### src/rtl/toggle_checker_sat_counter.sv
// Saturating up-counter with synchronous clear.
// Clear wins, but an increment on the same edge still counts once.
module sat_counter #(
  parameter int WIDTH = 8
) (
  input  logic             clk,
  input  logic             rst,
  input  logic             inc,
  input  logic             clr,
  output logic [WIDTH-1:0] cnt
);

  // Clear-then-count, holding at all-ones once full.
  always_ff @(posedge clk or posedge rst) begin
    if (rst) begin
      cnt <= '0;
    end else if (clr) begin
      cnt <= inc ? WIDTH'(1) : '0;
    end else if (inc && cnt != '1) begin
      cnt <= cnt + 1'b1;
    end
  end

endmodule

### config.mk
export PLATFORM = asap7
export DESIGN_NAME = sat_counter
export DESIGN_NICKNAME = d
export VERILOG_FILES = /design/src/rtl/toggle_checker_sat_counter.sv
export SDC_FILE = /design/constraint.sdc
export NUM_CORES = 1
export LEC_CHECK = 0
export CAP_MARGIN = 20
export CORE_MARGIN = 1
export CORE_UTILIZATION = 40
export CORNER = TC
export CTS_CLUSTER_SIZE = 40
export DETAILED_ROUTE_END_ITERATION = 10
export DONT_BUFFER_PORTS = 1
export SYNTH_ARGS = -nofsm -noshare
export SYNTH_HDL_FRONTEND = slang
export SYNTH_SLANG_ARGS = --single-unit
### constraint.sdc
# times in ps, capacitances in fF
create_clock -name clk -period 335 [get_ports clk]
set_input_delay 83.75 -clock clk [delete_from_list [all_inputs] [get_ports clk]]
set_output_delay 83.75 -clock clk [all_outputs]
set_load 0.5 [all_outputs]
# Word level (Yosys, flattened, before mapping)

Cells that the tools add are included.

Register bits after elaboration: 8
Input bits: 4
Output and inout port bits: 8
Logic and storage cells: 8

Add/subtract/negate cells: 1
Eq/ne operators: 1
Muxes and demuxes: 3
Reductions and logical operators: 2

Operators with widths:

| kind                | count |
|---|---|
| $mux 8              | 2 |
| $add 8x1->8 const B | 1 |
| $ne 8x8->1 const B  | 1 |
| $reduce_bool 2->1   | 1 |
| $logic_and 1x1->1   | 1 |
| $mux 1              | 1 |

# Logic depth before layout (Yosys ltp)

Gate-level depths: netlist of the first run.

Depth after elaboration: 4
Mapped depth: 4
Mapped depth without buffers: 4

# Worst setup path after synthesis of the first run

OpenSTA, ideal clock, no wires.

Path type: flip-flop to flip-flop
From: reg cnt[0]
To: reg cnt[7]
Setup time: 24.2 ps
Data arrival time: 208.7 ps
Data required time: 310.8 ps
Path slack: 102.0 ps
Cell stages (with the launch flop): 5
Period minus slack after synthesis: 233.0 ps
Cell sequence: DFFASRHQNx1 > OR5x1 > OR2x2 > OR3x1 > AOI21x1

Word-level cells in the longest chain between the ends: 3
Elaborated cells on any way between the ends: 6

Ends and longest elaborated chain:

| element                                            | RTL line | RTL |
|---|---|---|
| start, declared                                    | 10       | `output logic [WIDTH-1:0] cnt` |
| start signal, assigned                             | 18       | `cnt <= inc ? WIDTH'(1) : '0;` |
| start signal, assigned                             | 20       | `cnt <= cnt + 1'b1;` |
| $add 8x1->8 / $ne 8x8->1 (equally long branches)   | 20, 19   |  |
| $mux 8 / $logic_and 1x1->1 (equally long branches) | 19       | `end else if (inc && cnt != '1) begin` |
| $mux 8 / $reduce_bool 2->1 (equally long branches) | n/a      |  |

Parallel ways exist; a longest one is shown, timed or not. The select of a mux whose other input is x is not followed.
A chain may end at the register's enable or synchronous reset.

# Worst setup path in the final report of the first run

From: reg cnt[0]
To: reg cnt[1]

The elaborated chain is that of the path after synthesis.

==> results.sh, run 1 <==
export IMPL_outcome="complete, no violations"
export IMPL_slew_limit_headroom_pct=78.7
export IMPL_syn_avg_cell_area_sq_um=0.132
export IMPL_syn_inst=49
export IMPL_synthXorXnorAreaFrac_pct=2.70
export IMPL_port_buffers=0
export IMPL_syn_cell_area_sq_um=6.47
export IMPL_cp_slowest_cell="DFFASRHQNx1"
export IMPL_tritoncts="done"
export IMPL_worstHoldEndpoint="cnt[3]"
export IMPL_synth_fa_ha_area_share_pct=0
export IMPL_hold_class="input port to flip-flop"
export IMPL_crit_path_end_kind="flip-flop"
export IMPL_timing_final_crit_period_ps=243
export IMPL_ys_seq_area_share_pct=46.8
export IMPL_ant_nets=0
export IMPL_synth_comb_area_leader="simple AND/OR/NAND/NOR gates"
export IMPL_drive_gt1_share_pct=20.3
export IMPL_drc=0
export IMPL_critPathMaxStageDelay_ps=81
export IMPL_synth_top_area_share_pct=46.8
export IMPL_rsz0062_at_grt="no"
export IMPL_vias_per_cell=5.22
export IMPL_htree_levels=1
export IMPL_worstPathMaxFanout=7
export IMPL_grt_first_pass_wirelength_um=197
export IMPL_drt_initial_drc_count=7
export IMPL_dp_hpwl_um=89.7
export IMPL_core_sq_um=15.1
export IMPL_rr_worst_depth=4
export IMPL_synth_compound_area_share_pct=19.4
export IMPL_rows=14
export IMPL_setup_viol=0
export IMPL_hold_depth=1
export IMPL_pre_cts_ws_ps=93.0
export IMPL_cts_made_buffers=3
export IMPL_r2r_setup_slack_ps=92
export IMPL_maxCapViolCount=0
export IMPL_cts_setup_buffers=0
export IMPL_gp_congestion=0.480
export IMPL_critical_path_cell_chain="OR5x1 -> OA211x2 -> OR3x1 -> INVx1"
export IMPL_rr_startpoint="cnt[0]"
export IMPL_required_ps=357
export IMPL_ir_drop_mv=1.07
export IMPL_finalHoldViolCount=0
export IMPL_drt_pass1_iter_count=4
export IMPL_fin_skew_ps=2.32
export IMPL_cts_resized_gates=0
export IMPL_fin_ws_ps=92.0
export IMPL_antenna_cells=0
export IMPL_grt_overflow=0
export IMPL_critPathLaunchType="flip-flop"
export IMPL_fin_crit_sh_pct=72.5
export IMPL_timing_final_max_slew_violations=0
export IMPL_top_regs="cnt: 8 flops"
export IMPL_vias=454
export IMPL_clk_latency_ps=37
export IMPL_synth_seq_cells=8
export IMPL_p_leak_nw=4.64
export IMPL_wl_per_cell_um=1.36
export IMPL_cts_buffer_depth=2
export IMPL_critPathKind="flip-flop to flip-flop"
export IMPL_die_x_um=6.02
export IMPL_fin_setup_tns_ps=0
export IMPL_grt_max_degree=9
export IMPL_die_h_um=6.02
export IMPL_tightest_slew_ps=68.1
export IMPL_pin_count=12
export IMPL_yosys_area_top_type="DFFASRHQNx1"
export IMPL_synth_area_top_cells="DFFASRHQNx1 (47%), INVx1 (8.8%), OA211x2 (7.2%)"
export IMPL_p_per_area_nw_per_um2=5550
export IMPL_cp_arrival_ps=265
export IMPL_hold_buffers=0
export IMPL_max_freq_mhz=4120
export IMPL_regToRegEndpoint="cnt[1]"
export IMPL_routed_wl_um=118
export IMPL_regMostFlops="cnt"
export IMPL_start_util_pct=42.9
export IMPL_grt_use_total_pct=4.55
export IMPL_area_growth_pct=20.7
export IMPL_fin_nets=65
export IMPL_min_from="clr"
export IMPL_ctsRootBufferMaster="BUFx2"
export IMPL_die_area_sq_um=36.3
export IMPL_clock_sinks=8
export IMPL_clk_pin_slew_worst_paths_ps=16
export IMPL_largest_reg_flops=8
export IMPL_ys_warnings_count=1
export IMPL_synthSimpleGateAreaFrac_pct=21.6
export IMPL_synth_distinct_cells=18
export IMPL_grt_pass1_vias=462
-- area by class of cell --
class	instances	area [sq um]
inverters	13	0.569
tie cells	8	0.350
flip-flops and latches	8	3.03
multi-input cells	27	2.83
clock buffers	3	0.219
fillers	85	7.29
well taps	28	0.816
-- how the worst max path moves through the flow --
stage | start | slack (ps) | endpoint | cells after the start
final | cnt[0] | 92 | cnt[1] | 4
after global routing | cnt[0] | 86 | cnt[1] | 4
after CTS | cnt[0] | 93 | cnt[1] | 4
after detailed placement | cnt[0] | 93 | cnt[7] | 4
after global placement | cnt[0] | 95 | cnt[7] | 4
after floorplan | cnt[0] | 102 | cnt[7] | 4
-- placed cells by master, fill, tap and decap left out --
cell          n
AND2x2        1
AND3x1        1
AND3x2        1
AO21x1        2
AOI211x1      1
AOI21x1       2
BUFx2         3
DFFASRHQNx1   8
INVx1        13
NAND2x1       2
NOR2x1        2
OA211x2       4
OA21x2        2
OR2x2         1
OR3x1         3
OR4x1         3
OR5x1         1
TIEHIx1       8
XNOR2x1       1
-- cells in the mapped netlist, drive strengths merged --
library cell / instances
OR4: 3
DFFASRHQN: 8
OR3: 3
AO21: 2
OR5: 1
AND2: 1
OA21: 2
AOI211: 1
OR2: 1
TIEHI: 1
AOI21: 2
NAND2: 2
NOR2: 2
AND3: 2
INV: 13
XNOR2: 1
OA211: 4
-- worst max-delay path, delay by kind of cell (launching register included) --
| family | cells | cell delay (ps) |
|---|---|---|
| flip-flops | 1 | 81 |
| AO/OA/AOI/OAI | 1 | 43 |
| buffers and inverters | 1 | 9 |
| AND/OR/NAND/NOR | 2 | 95 |
-- power breakdown --
part           internal [W]   total (W)  leakage (nW)  switching, W
registers         0.0000181   0.0000196          1.18    0.00000157
clock network    0.00000916   0.0000185         0.205    0.00000938
logic            0.00000217  0.00000524          3.25    0.00000306
total             0.0000294   0.0000434          4.64     0.0000140
-- cell families (layout without fill, tap and decap cells) --
| group | Yosys count | count (layout) |
|---|---|---|
| flip-flops | 8 | 8 |
| other | 1 | 8 |
| buffers and inverters | 13 | 16 |
| AO/OA/AOI/OAI | 11 | 11 |
| XOR/XNOR | 1 | 1 |
| AND/OR/NAND/NOR | 15 | 15 |
-- per-layer routing --
layer  GRT usage [%]  wire length (um)  up-vias
M1                 -                 -      173
M2              9.04                45      245
M3              8.68                54       28
M4              2.29                11        8
M5              2.36                 7        0
M6                 0                 0        0
M7                 0                 0        -
-- per-stage QoR --
step	hold WS, ps	utilization, %	std cells	total power (W)	cell area, sq um
floorplan	59.0	-	56	0.0000246	6.78
global placement	62.9	50.3	84	0.0000253	7.60
detailed placement	63.0	50.3	84	0.0000253	7.60
CTS	36.9	51.7	87	0.0000438	7.81
global route	35.9	51.7	87	0.0000453	7.81
finish	37.4	51.7	87	0.0000434	7.81
Note: power is estimated with default switching activity, not from simulation.
==> run 2, diff against run 1 <==
--- a/config.mk
+++ b/config.mk
@@ -5,6 +5,7 @@
 export SDC_FILE = /design/constraint.sdc
 export NUM_CORES = 1
 export LEC_CHECK = 0
+export ABC_AREA = 1
 export CAP_MARGIN = 20
 export CORE_MARGIN = 1
 export CORE_UTILIZATION = 40
==> constraint.sdc (replaced) <==
# times in ps, capacitances in fF
create_clock -name clk -period 205 [get_ports clk]
set_input_delay 51.25 -clock clk [delete_from_list [all_inputs] [get_ports clk]]
set_output_delay 51.25 -clock clk [all_outputs]
set_load 0.5 [all_outputs]
==> run 2 against run 1 <==
Net effect: combinational power rose to 4.8 times the previous value; via count up 31%; clock skew up 0.24 ps; global-route usage up 0.43 points; wire length up 28%; highest routed layer unchanged.
==> results.sh, run 2 <==
export IMPL_outcome="complete, no violations"
export IMPL_critical_path_cell_chain="NOR2x1 -> NAND2x1 -> OAI21x1 -> BUFx6f -> NOR2x2 -> NOR2x2 -> NOR2x2"
export IMPL_port_buffers=0
export IMPL_drt_initial_drc_count=18
export IMPL_antenna_cells=0
export IMPL_async_reset_ff_share_pct=100
export IMPL_drt_pass1_iter_count=2
export IMPL_tightest_slew_ps=70.5
export IMPL_fin_crit_sh_pct=97.5
export IMPL_fin_ws_ps=5.14
export IMPL_synth_distinct_cells=18
export IMPL_required_ps=225
export IMPL_synth_most_common_cell="INVx1"
export IMPL_ctsRootBufferMaster="BUFx2"
export IMPL_grt_first_pass_wirelength_um=253
export IMPL_die_x_um=6.58
export IMPL_vias_per_cell=4.89
export IMPL_cts_made_buffers=3
export IMPL_fin_skew_ps=2.56
export IMPL_cp_slowest_cell="DFFASRHQNx1"
export IMPL_crit_path_end_kind="flip-flop"
export IMPL_hold_class="input port to flip-flop"
export IMPL_fin_util_pct=58.0
export IMPL_layout_common_cells="BUFx3 (15), INVx1 (12), DFFASRHQNx1 (8), TIEHIx1 (8)"
export IMPL_clk_pin_slew_worst_paths_ps=17
export IMPL_critPathKind="flip-flop to flip-flop"
export IMPL_syn_cell_area_sq_um=8.38
export IMPL_finalHoldViolCount=0
export IMPL_grt_use_total_pct=4.98
export IMPL_rows=16
export IMPL_seqCellArea_sq_um=3.03
export IMPL_hold_buffers=0
export IMPL_start_util_pct=42.8
export IMPL_pin_count=12
export IMPL_tritoncts="done"
export IMPL_path_common_cell="NOR2x2"
export IMPL_p_per_area_nw_per_um2=7930
export IMPL_die_h_um=6.58
export IMPL_wl_per_cell_um=1.24
export IMPL_ys_warnings_count=1
export IMPL_grt_max_degree=9
export IMPL_drive_gt1_share_pct=36.7
export IMPL_fill_cells=131
export IMPL_syn_avg_cell_area_sq_um=0.131
export IMPL_core_sq_um=19.6
export IMPL_drc=0
export IMPL_max_freq_mhz=5000
export IMPL_synth_top_area_share_pct=36.2
export IMPL_pre_cts_ws_ps=5.54
export IMPL_ys_seq_area_share_pct=36.2
export IMPL_grt_overflow=0
export IMPL_largest_reg_flops=8
export IMPL_timing_final_max_slew_violations=0
export IMPL_ant_nets=0
export IMPL_final_common_cell="BUFx3"
export IMPL_gp_congestion=0.479
export IMPL_timing_final_crit_period_ps=200
export IMPL_top_regs="cnt: 8 flops"
export IMPL_critPathLaunchType="flip-flop"
export IMPL_die_area_sq_um=43.3
export IMPL_critPathMaxStageDelay_ps=63
export IMPL_syn_inst=64
export IMPL_multiInputGateArea_sq_um=4.52
export IMPL_yosys_area_top_type="DFFASRHQNx1"
export IMPL_p_leak_nw=8.43
export IMPL_rsz0062_at_grt="yes"
export IMPL_synth_area_top_cells="DFFASRHQNx1 (36%), OAI21x1 (9.7%), NOR2x2 (8.7%)"
export IMPL_grt_pass1_vias=582
export IMPL_ys_flop_type="DFFASRHQNx1"
export IMPL_cts_buffer_depth=2
export IMPL_htree_levels=1
export IMPL_ir_drop_mv=2.67
export IMPL_maxCapViolCount=0
export IMPL_dp_hpwl_um=126
export IMPL_clk_latency_ps=38
export IMPL_synth_common_cells="INVx1 (15), DFFASRHQNx1 (8), NAND2x1 (7), OAI21x1 (7), NOR2x2 (5)"
export IMPL_regMostFlops="cnt"
export IMPL_clock_sinks=8
export IMPL_cp_arrival_ps=220
export IMPL_synth_seq_cells=8
export IMPL_worstPathMaxFanout=4
export IMPL_routed_wl_um=151
export IMPL_vias=596
export IMPL_fin_nets=96
export IMPL_setup_viol=0
export IMPL_slew_limit_headroom_pct=78.0
export IMPL_area_growth_pct=35.7
[run 2: per-layer routing]
metal	wire (um)	global-route usage, %	vias up
M6	0	0	0
M5	8	2.84	0
M2	60	10.3	311
M3	72	9.36	33
M7	0	0	-
M1	-	-	240
M4	10	1.98	12
[run 2: critical path, delay by kind of cell (launching register included)]
kind            cells  cell delay, ps
buf+inv             1              23
compound gates      1              16
flops               1              63
simple gates        5              78
[run 2: kinds of logic (layout without fill, tap and decap cells)]
logic type             Yosys count  count (layout)  share of synthesized area [%]
AND/OR/NAND/NOR                 24              24                           31.8
XOR/XNOR                         1               1                           1.91
AO/OA/AOI/OAI                   13              13                           20.2
buffers and inverters           17              36                           9.39
other                            1               8                          0.522
flip-flops                       8               8                           36.2
[run 2: path summary, 6_finish.rpt]
check	startpoint	to	slack, ps	cells past startpoint
max reg2reg	cnt[5]	cnt[1]	5	7
min reg2reg	cnt[7]	cnt[7]	76	2
min	clr	cnt[7]	3	1
min in group asynchronous	rst	cnt[7]	8	1
max in group asynchronous	rst	cnt[1]	179	1
max	cnt[5]	cnt[1]	5	7
[run 2: timing repair]
item	4_1_cts	5_1_grt
setup buffers	0	1
resized for setup	0	5
setup endpoints to repair	0	5
[run 2: per-stage QoR]
| stage | hold slack [ps] | instances | TNS (ps) | power [W] | cell area (sq um) |
|---|---|---|---|---|---|
| final | 3.41 | 122 | 0 | 0.0000902 | 11.4 |
| after global routing | 0.764 | 122 | -2.95 | 0.0000949 | 11.4 |
| after floorplan | 45.9 | 71 | -194 | 0.0000520 | 8.69 |
| after global placement | 46.5 | 118 | 0 | 0.0000582 | 11.0 |
| after CTS | 2.81 | 121 | 0 | 0.0000894 | 11.2 |
| after detailed placement | 46.8 | 118 | 0 | 0.0000585 | 11.0 |
[run 2: layout make-up]
cell class              count  area share, %
flip-flops and latches      8           26.7
inverters                  17           7.56
tie cells                   8           3.08
multi-input cells          38           39.7
clock buffers               3           1.92
well taps                  32           8.21
repair buffers             16           12.8
[run 2: power by group]
| part | switching [W] | leakage [nW] | internal (W) |
|---|---|---|---|
| Clock | 0.0000161 | 0.205 | 0.0000150 |
| Combinational | 0.0000154 | 7.01 | 0.00000983 |
| Sequential | 0.00000212 | 1.22 | 0.0000317 |
| Total | 0.0000336 | 8.43 | 0.0000566 |
==> run 3, diff against run 2 <==
--- a/config.mk
+++ b/config.mk
@@ -13,6 +13,7 @@
 export CTS_CLUSTER_SIZE = 40
 export DETAILED_ROUTE_END_ITERATION = 10
 export DONT_BUFFER_PORTS = 1
+export GPL_TIMING_DRIVEN = 0
 export SYNTH_ARGS = -nofsm -noshare
 export SYNTH_HDL_FRONTEND = slang
 export SYNTH_SLANG_ARGS = --single-unit
==> run 3 against run 2 <==
Net effect: hold slack about the same; power fell by 1.1%; first-iteration DRC count fell by 67%; flip-flop and latch count is the same; register-to-register slack worse by 4 ps; sequential share of layout area is 0.85 points higher; fmax fell by 2.1%; critical path depth did not move; final area down 3.1%; sequential power hardly changed; clock power hardly changed; largest power group unchanged.
==> results.sh, run 3 (same netlist as run 2, synthesis figures left out) <==
export IMPL_maxCapViolCount=0
export IMPL_largest_reg_flops=8
export IMPL_ctsRootBufferMaster="BUFx2"
export IMPL_multiInputGateArea_sq_um=4.52
export IMPL_vias_per_cell=4.96
export IMPL_switchingPower_w=0.0000333
export IMPL_p_per_area_nw_per_um2=8090
export IMPL_ant_nets=0
export IMPL_grt_pass1_vias=576
export IMPL_crit_path_end_kind="flip-flop"
export IMPL_total_power_w=0.0000892
export IMPL_antenna_cells=0
export IMPL_setup_viol=0
export IMPL_drc=0
export IMPL_finalHoldViolCount=0
export IMPL_routed_wl_um=147
export IMPL_intPower_w=0.0000559
export IMPL_min_from="clr"
export IMPL_critical_path_cell_chain="NOR2x1 -> NAND2x1 -> OAI21x1 -> BUFx6f -> NOR2x2 -> NOR2x2 -> NOR2x2"
export IMPL_timing_final_max_slew_violations=0
export IMPL_clock_sinks=8
export IMPL_fin_crit_sh_pct=99.5
export IMPL_gp_congestion=0.463
export IMPL_core_sq_um=19.6
export IMPL_hold_slack_ps=3.45
export IMPL_p_seq_share_pct=38.0
export IMPL_p_leak_nw=7.79
export IMPL_outcome="complete, no violations"
export IMPL_rr_startpoint="cnt[7]"
export IMPL_cp_arrival_ps=225
export IMPL_grt_use_total_pct=4.91
export IMPL_max_freq_mhz=4900
export IMPL_htree_levels=1
export IMPL_drt_initial_drc_count=6
export IMPL_fin_nets=92
export IMPL_area_growth_pct=31.5
export IMPL_rsz0062_at_grt="yes"
export IMPL_m4_length_um=11
export IMPL_dp_hpwl_um=108
export IMPL_p_comb_share_pct=27.3
export IMPL_cts_buffer_depth=2
export IMPL_top_regs="cnt: 8 flops"
export IMPL_critPathLaunchType="flip-flop"
export IMPL_grt_max_degree=10
export IMPL_grt_first_pass_wirelength_um=253
export IMPL_timing_final_crit_period_ps=204
export IMPL_start_util_pct=42.8
export IMPL_critPathKind="flip-flop to flip-flop"
export IMPL_ir_drop_mv=2.46
export IMPL_regMostFlops="cnt"
export IMPL_grt_overflow=0
export IMPL_m2_length_um=52
export IMPL_seqCellArea_sq_um=3.03
export IMPL_m3WireLength_um=72
export IMPL_cp_slowest_cell="DFFASRHQNx1"
export IMPL_cts_made_buffers=3
export IMPL_die_x_um=6.58
export IMPL_tritoncts="done"
export IMPL_fill_cells=127
export IMPL_port_buffers=0
export IMPL_p_clk_share_pct=34.8
export IMPL_required_ps=226
export IMPL_maxUsedRoutingLayer="M5"
export IMPL_die_h_um=6.58
export IMPL_final_common_cell="INVx1"
export IMPL_layout_common_cells="INVx1 (13), BUFx3 (11), DFFASRHQNx1 (8), TIEHIx1 (8)"
export IMPL_vias=585
export IMPL_rows=16
export IMPL_sw_frac_of_total_pct=37.4
export IMPL_hold_buffers=0
export IMPL_worstPathMaxFanout=8
export IMPL_drive_gt1_share_pct=32.6
export IMPL_rr_worst_depth=7
export IMPL_critPathMaxStageDelay_ps=67
export IMPL_clk_pin_slew_worst_paths_ps=16
export IMPL_die_area_sq_um=43.3
export IMPL_hold_class="input port to flip-flop"
export IMPL_tightest_slew_ps=105
export IMPL_hold_depth=1
export IMPL_slew_limit_headroom_pct=67.2
export IMPL_path_common_cell="NOR2x2"
export IMPL_clk_latency_ps=38
export IMPL_fin_skew_ps=1.88
export IMPL_drt_pass1_iter_count=2
export IMPL_wl_per_cell_um=1.25
export IMPL_startpoint="cnt[7]"
export IMPL_pin_count=12
## run 3: final timing paths
check | endpoint | slack (ps)
max | cnt[1] | 0.9
min reg2reg | cnt[4] | 77
max in group asynchronous | cnt[0] | 181
min | cnt[7] | 3
min in group asynchronous | cnt[7] | 7
max reg2reg | cnt[1] | 0.9
## run 3: cell type report
| type | instances | area share [%] |
|---|---|---|
| multi-input cells | 38 | 41.0 |
| flip-flops and latches | 8 | 27.5 |
| repair buffers | 12 | 10.1 |
| well taps | 32 | 8.47 |
| inverters | 17 | 7.80 |
| tie cells | 8 | 3.17 |
| clock buffers | 3 | 1.98 |
## run 3: metal layers
layer  up-vias  GRT usage (%)
M1         232              -
M6           0              0
M4          12           2.57
M3          28           9.06
M2         313           9.86
M7           -              0
M5           0           2.84
## run 3: stage by stage
step / worst slack [ps] / setup TNS, ps / util (%) / cell area, sq um / cells
3_5_place_dp: -51.4 / -313 / 49.1 / 9.62 / 103
6_report: 0.929 / 0 / 56.3 / 11.0 / 118
3_3_place_gp: -52.3 / -314 / 49.1 / 9.62 / 103
4_1_cts: -1.38 / -1.68 / 54.6 / 10.7 / 115
2_1_floorplan: -34.9 / -194 / - / 8.69 / 71
5_1_grt: -5.35 / -9.65 / 56.3 / 11.0 / 118
## run 3: power groups by stage
stage / sequential [W] / combinational, W / clock, W
CTS: 0.0000339 / 0.0000227 / 0.0000309
finish: 0.0000338 / 0.0000243 / 0.0000310
floorplan: 0.0000354 / 0.0000166 / 0
detailed placement: 0.0000357 / 0.0000181 / 0
global route: 0.0000340 / 0.0000258 / 0.0000337
global placement: 0.0000356 / 0.0000180 / 0
## run 3: worst max-delay path, delay by kind of cell, from the launching register on
family | cells | cell delay, ps
AND/OR/NAND/NOR | 5 | 78
buffers and inverters | 1 | 25
AO/OA/AOI/OAI | 1 | 14
flip-flops | 1 | 67
## run 3: what timing repair did
item | 4_1_cts | 5_1_grt
pin swaps | 5 | 3
setup buffers | 9 | 3
resized for setup | 1 | 4
setup endpoints to repair | 7 | 7
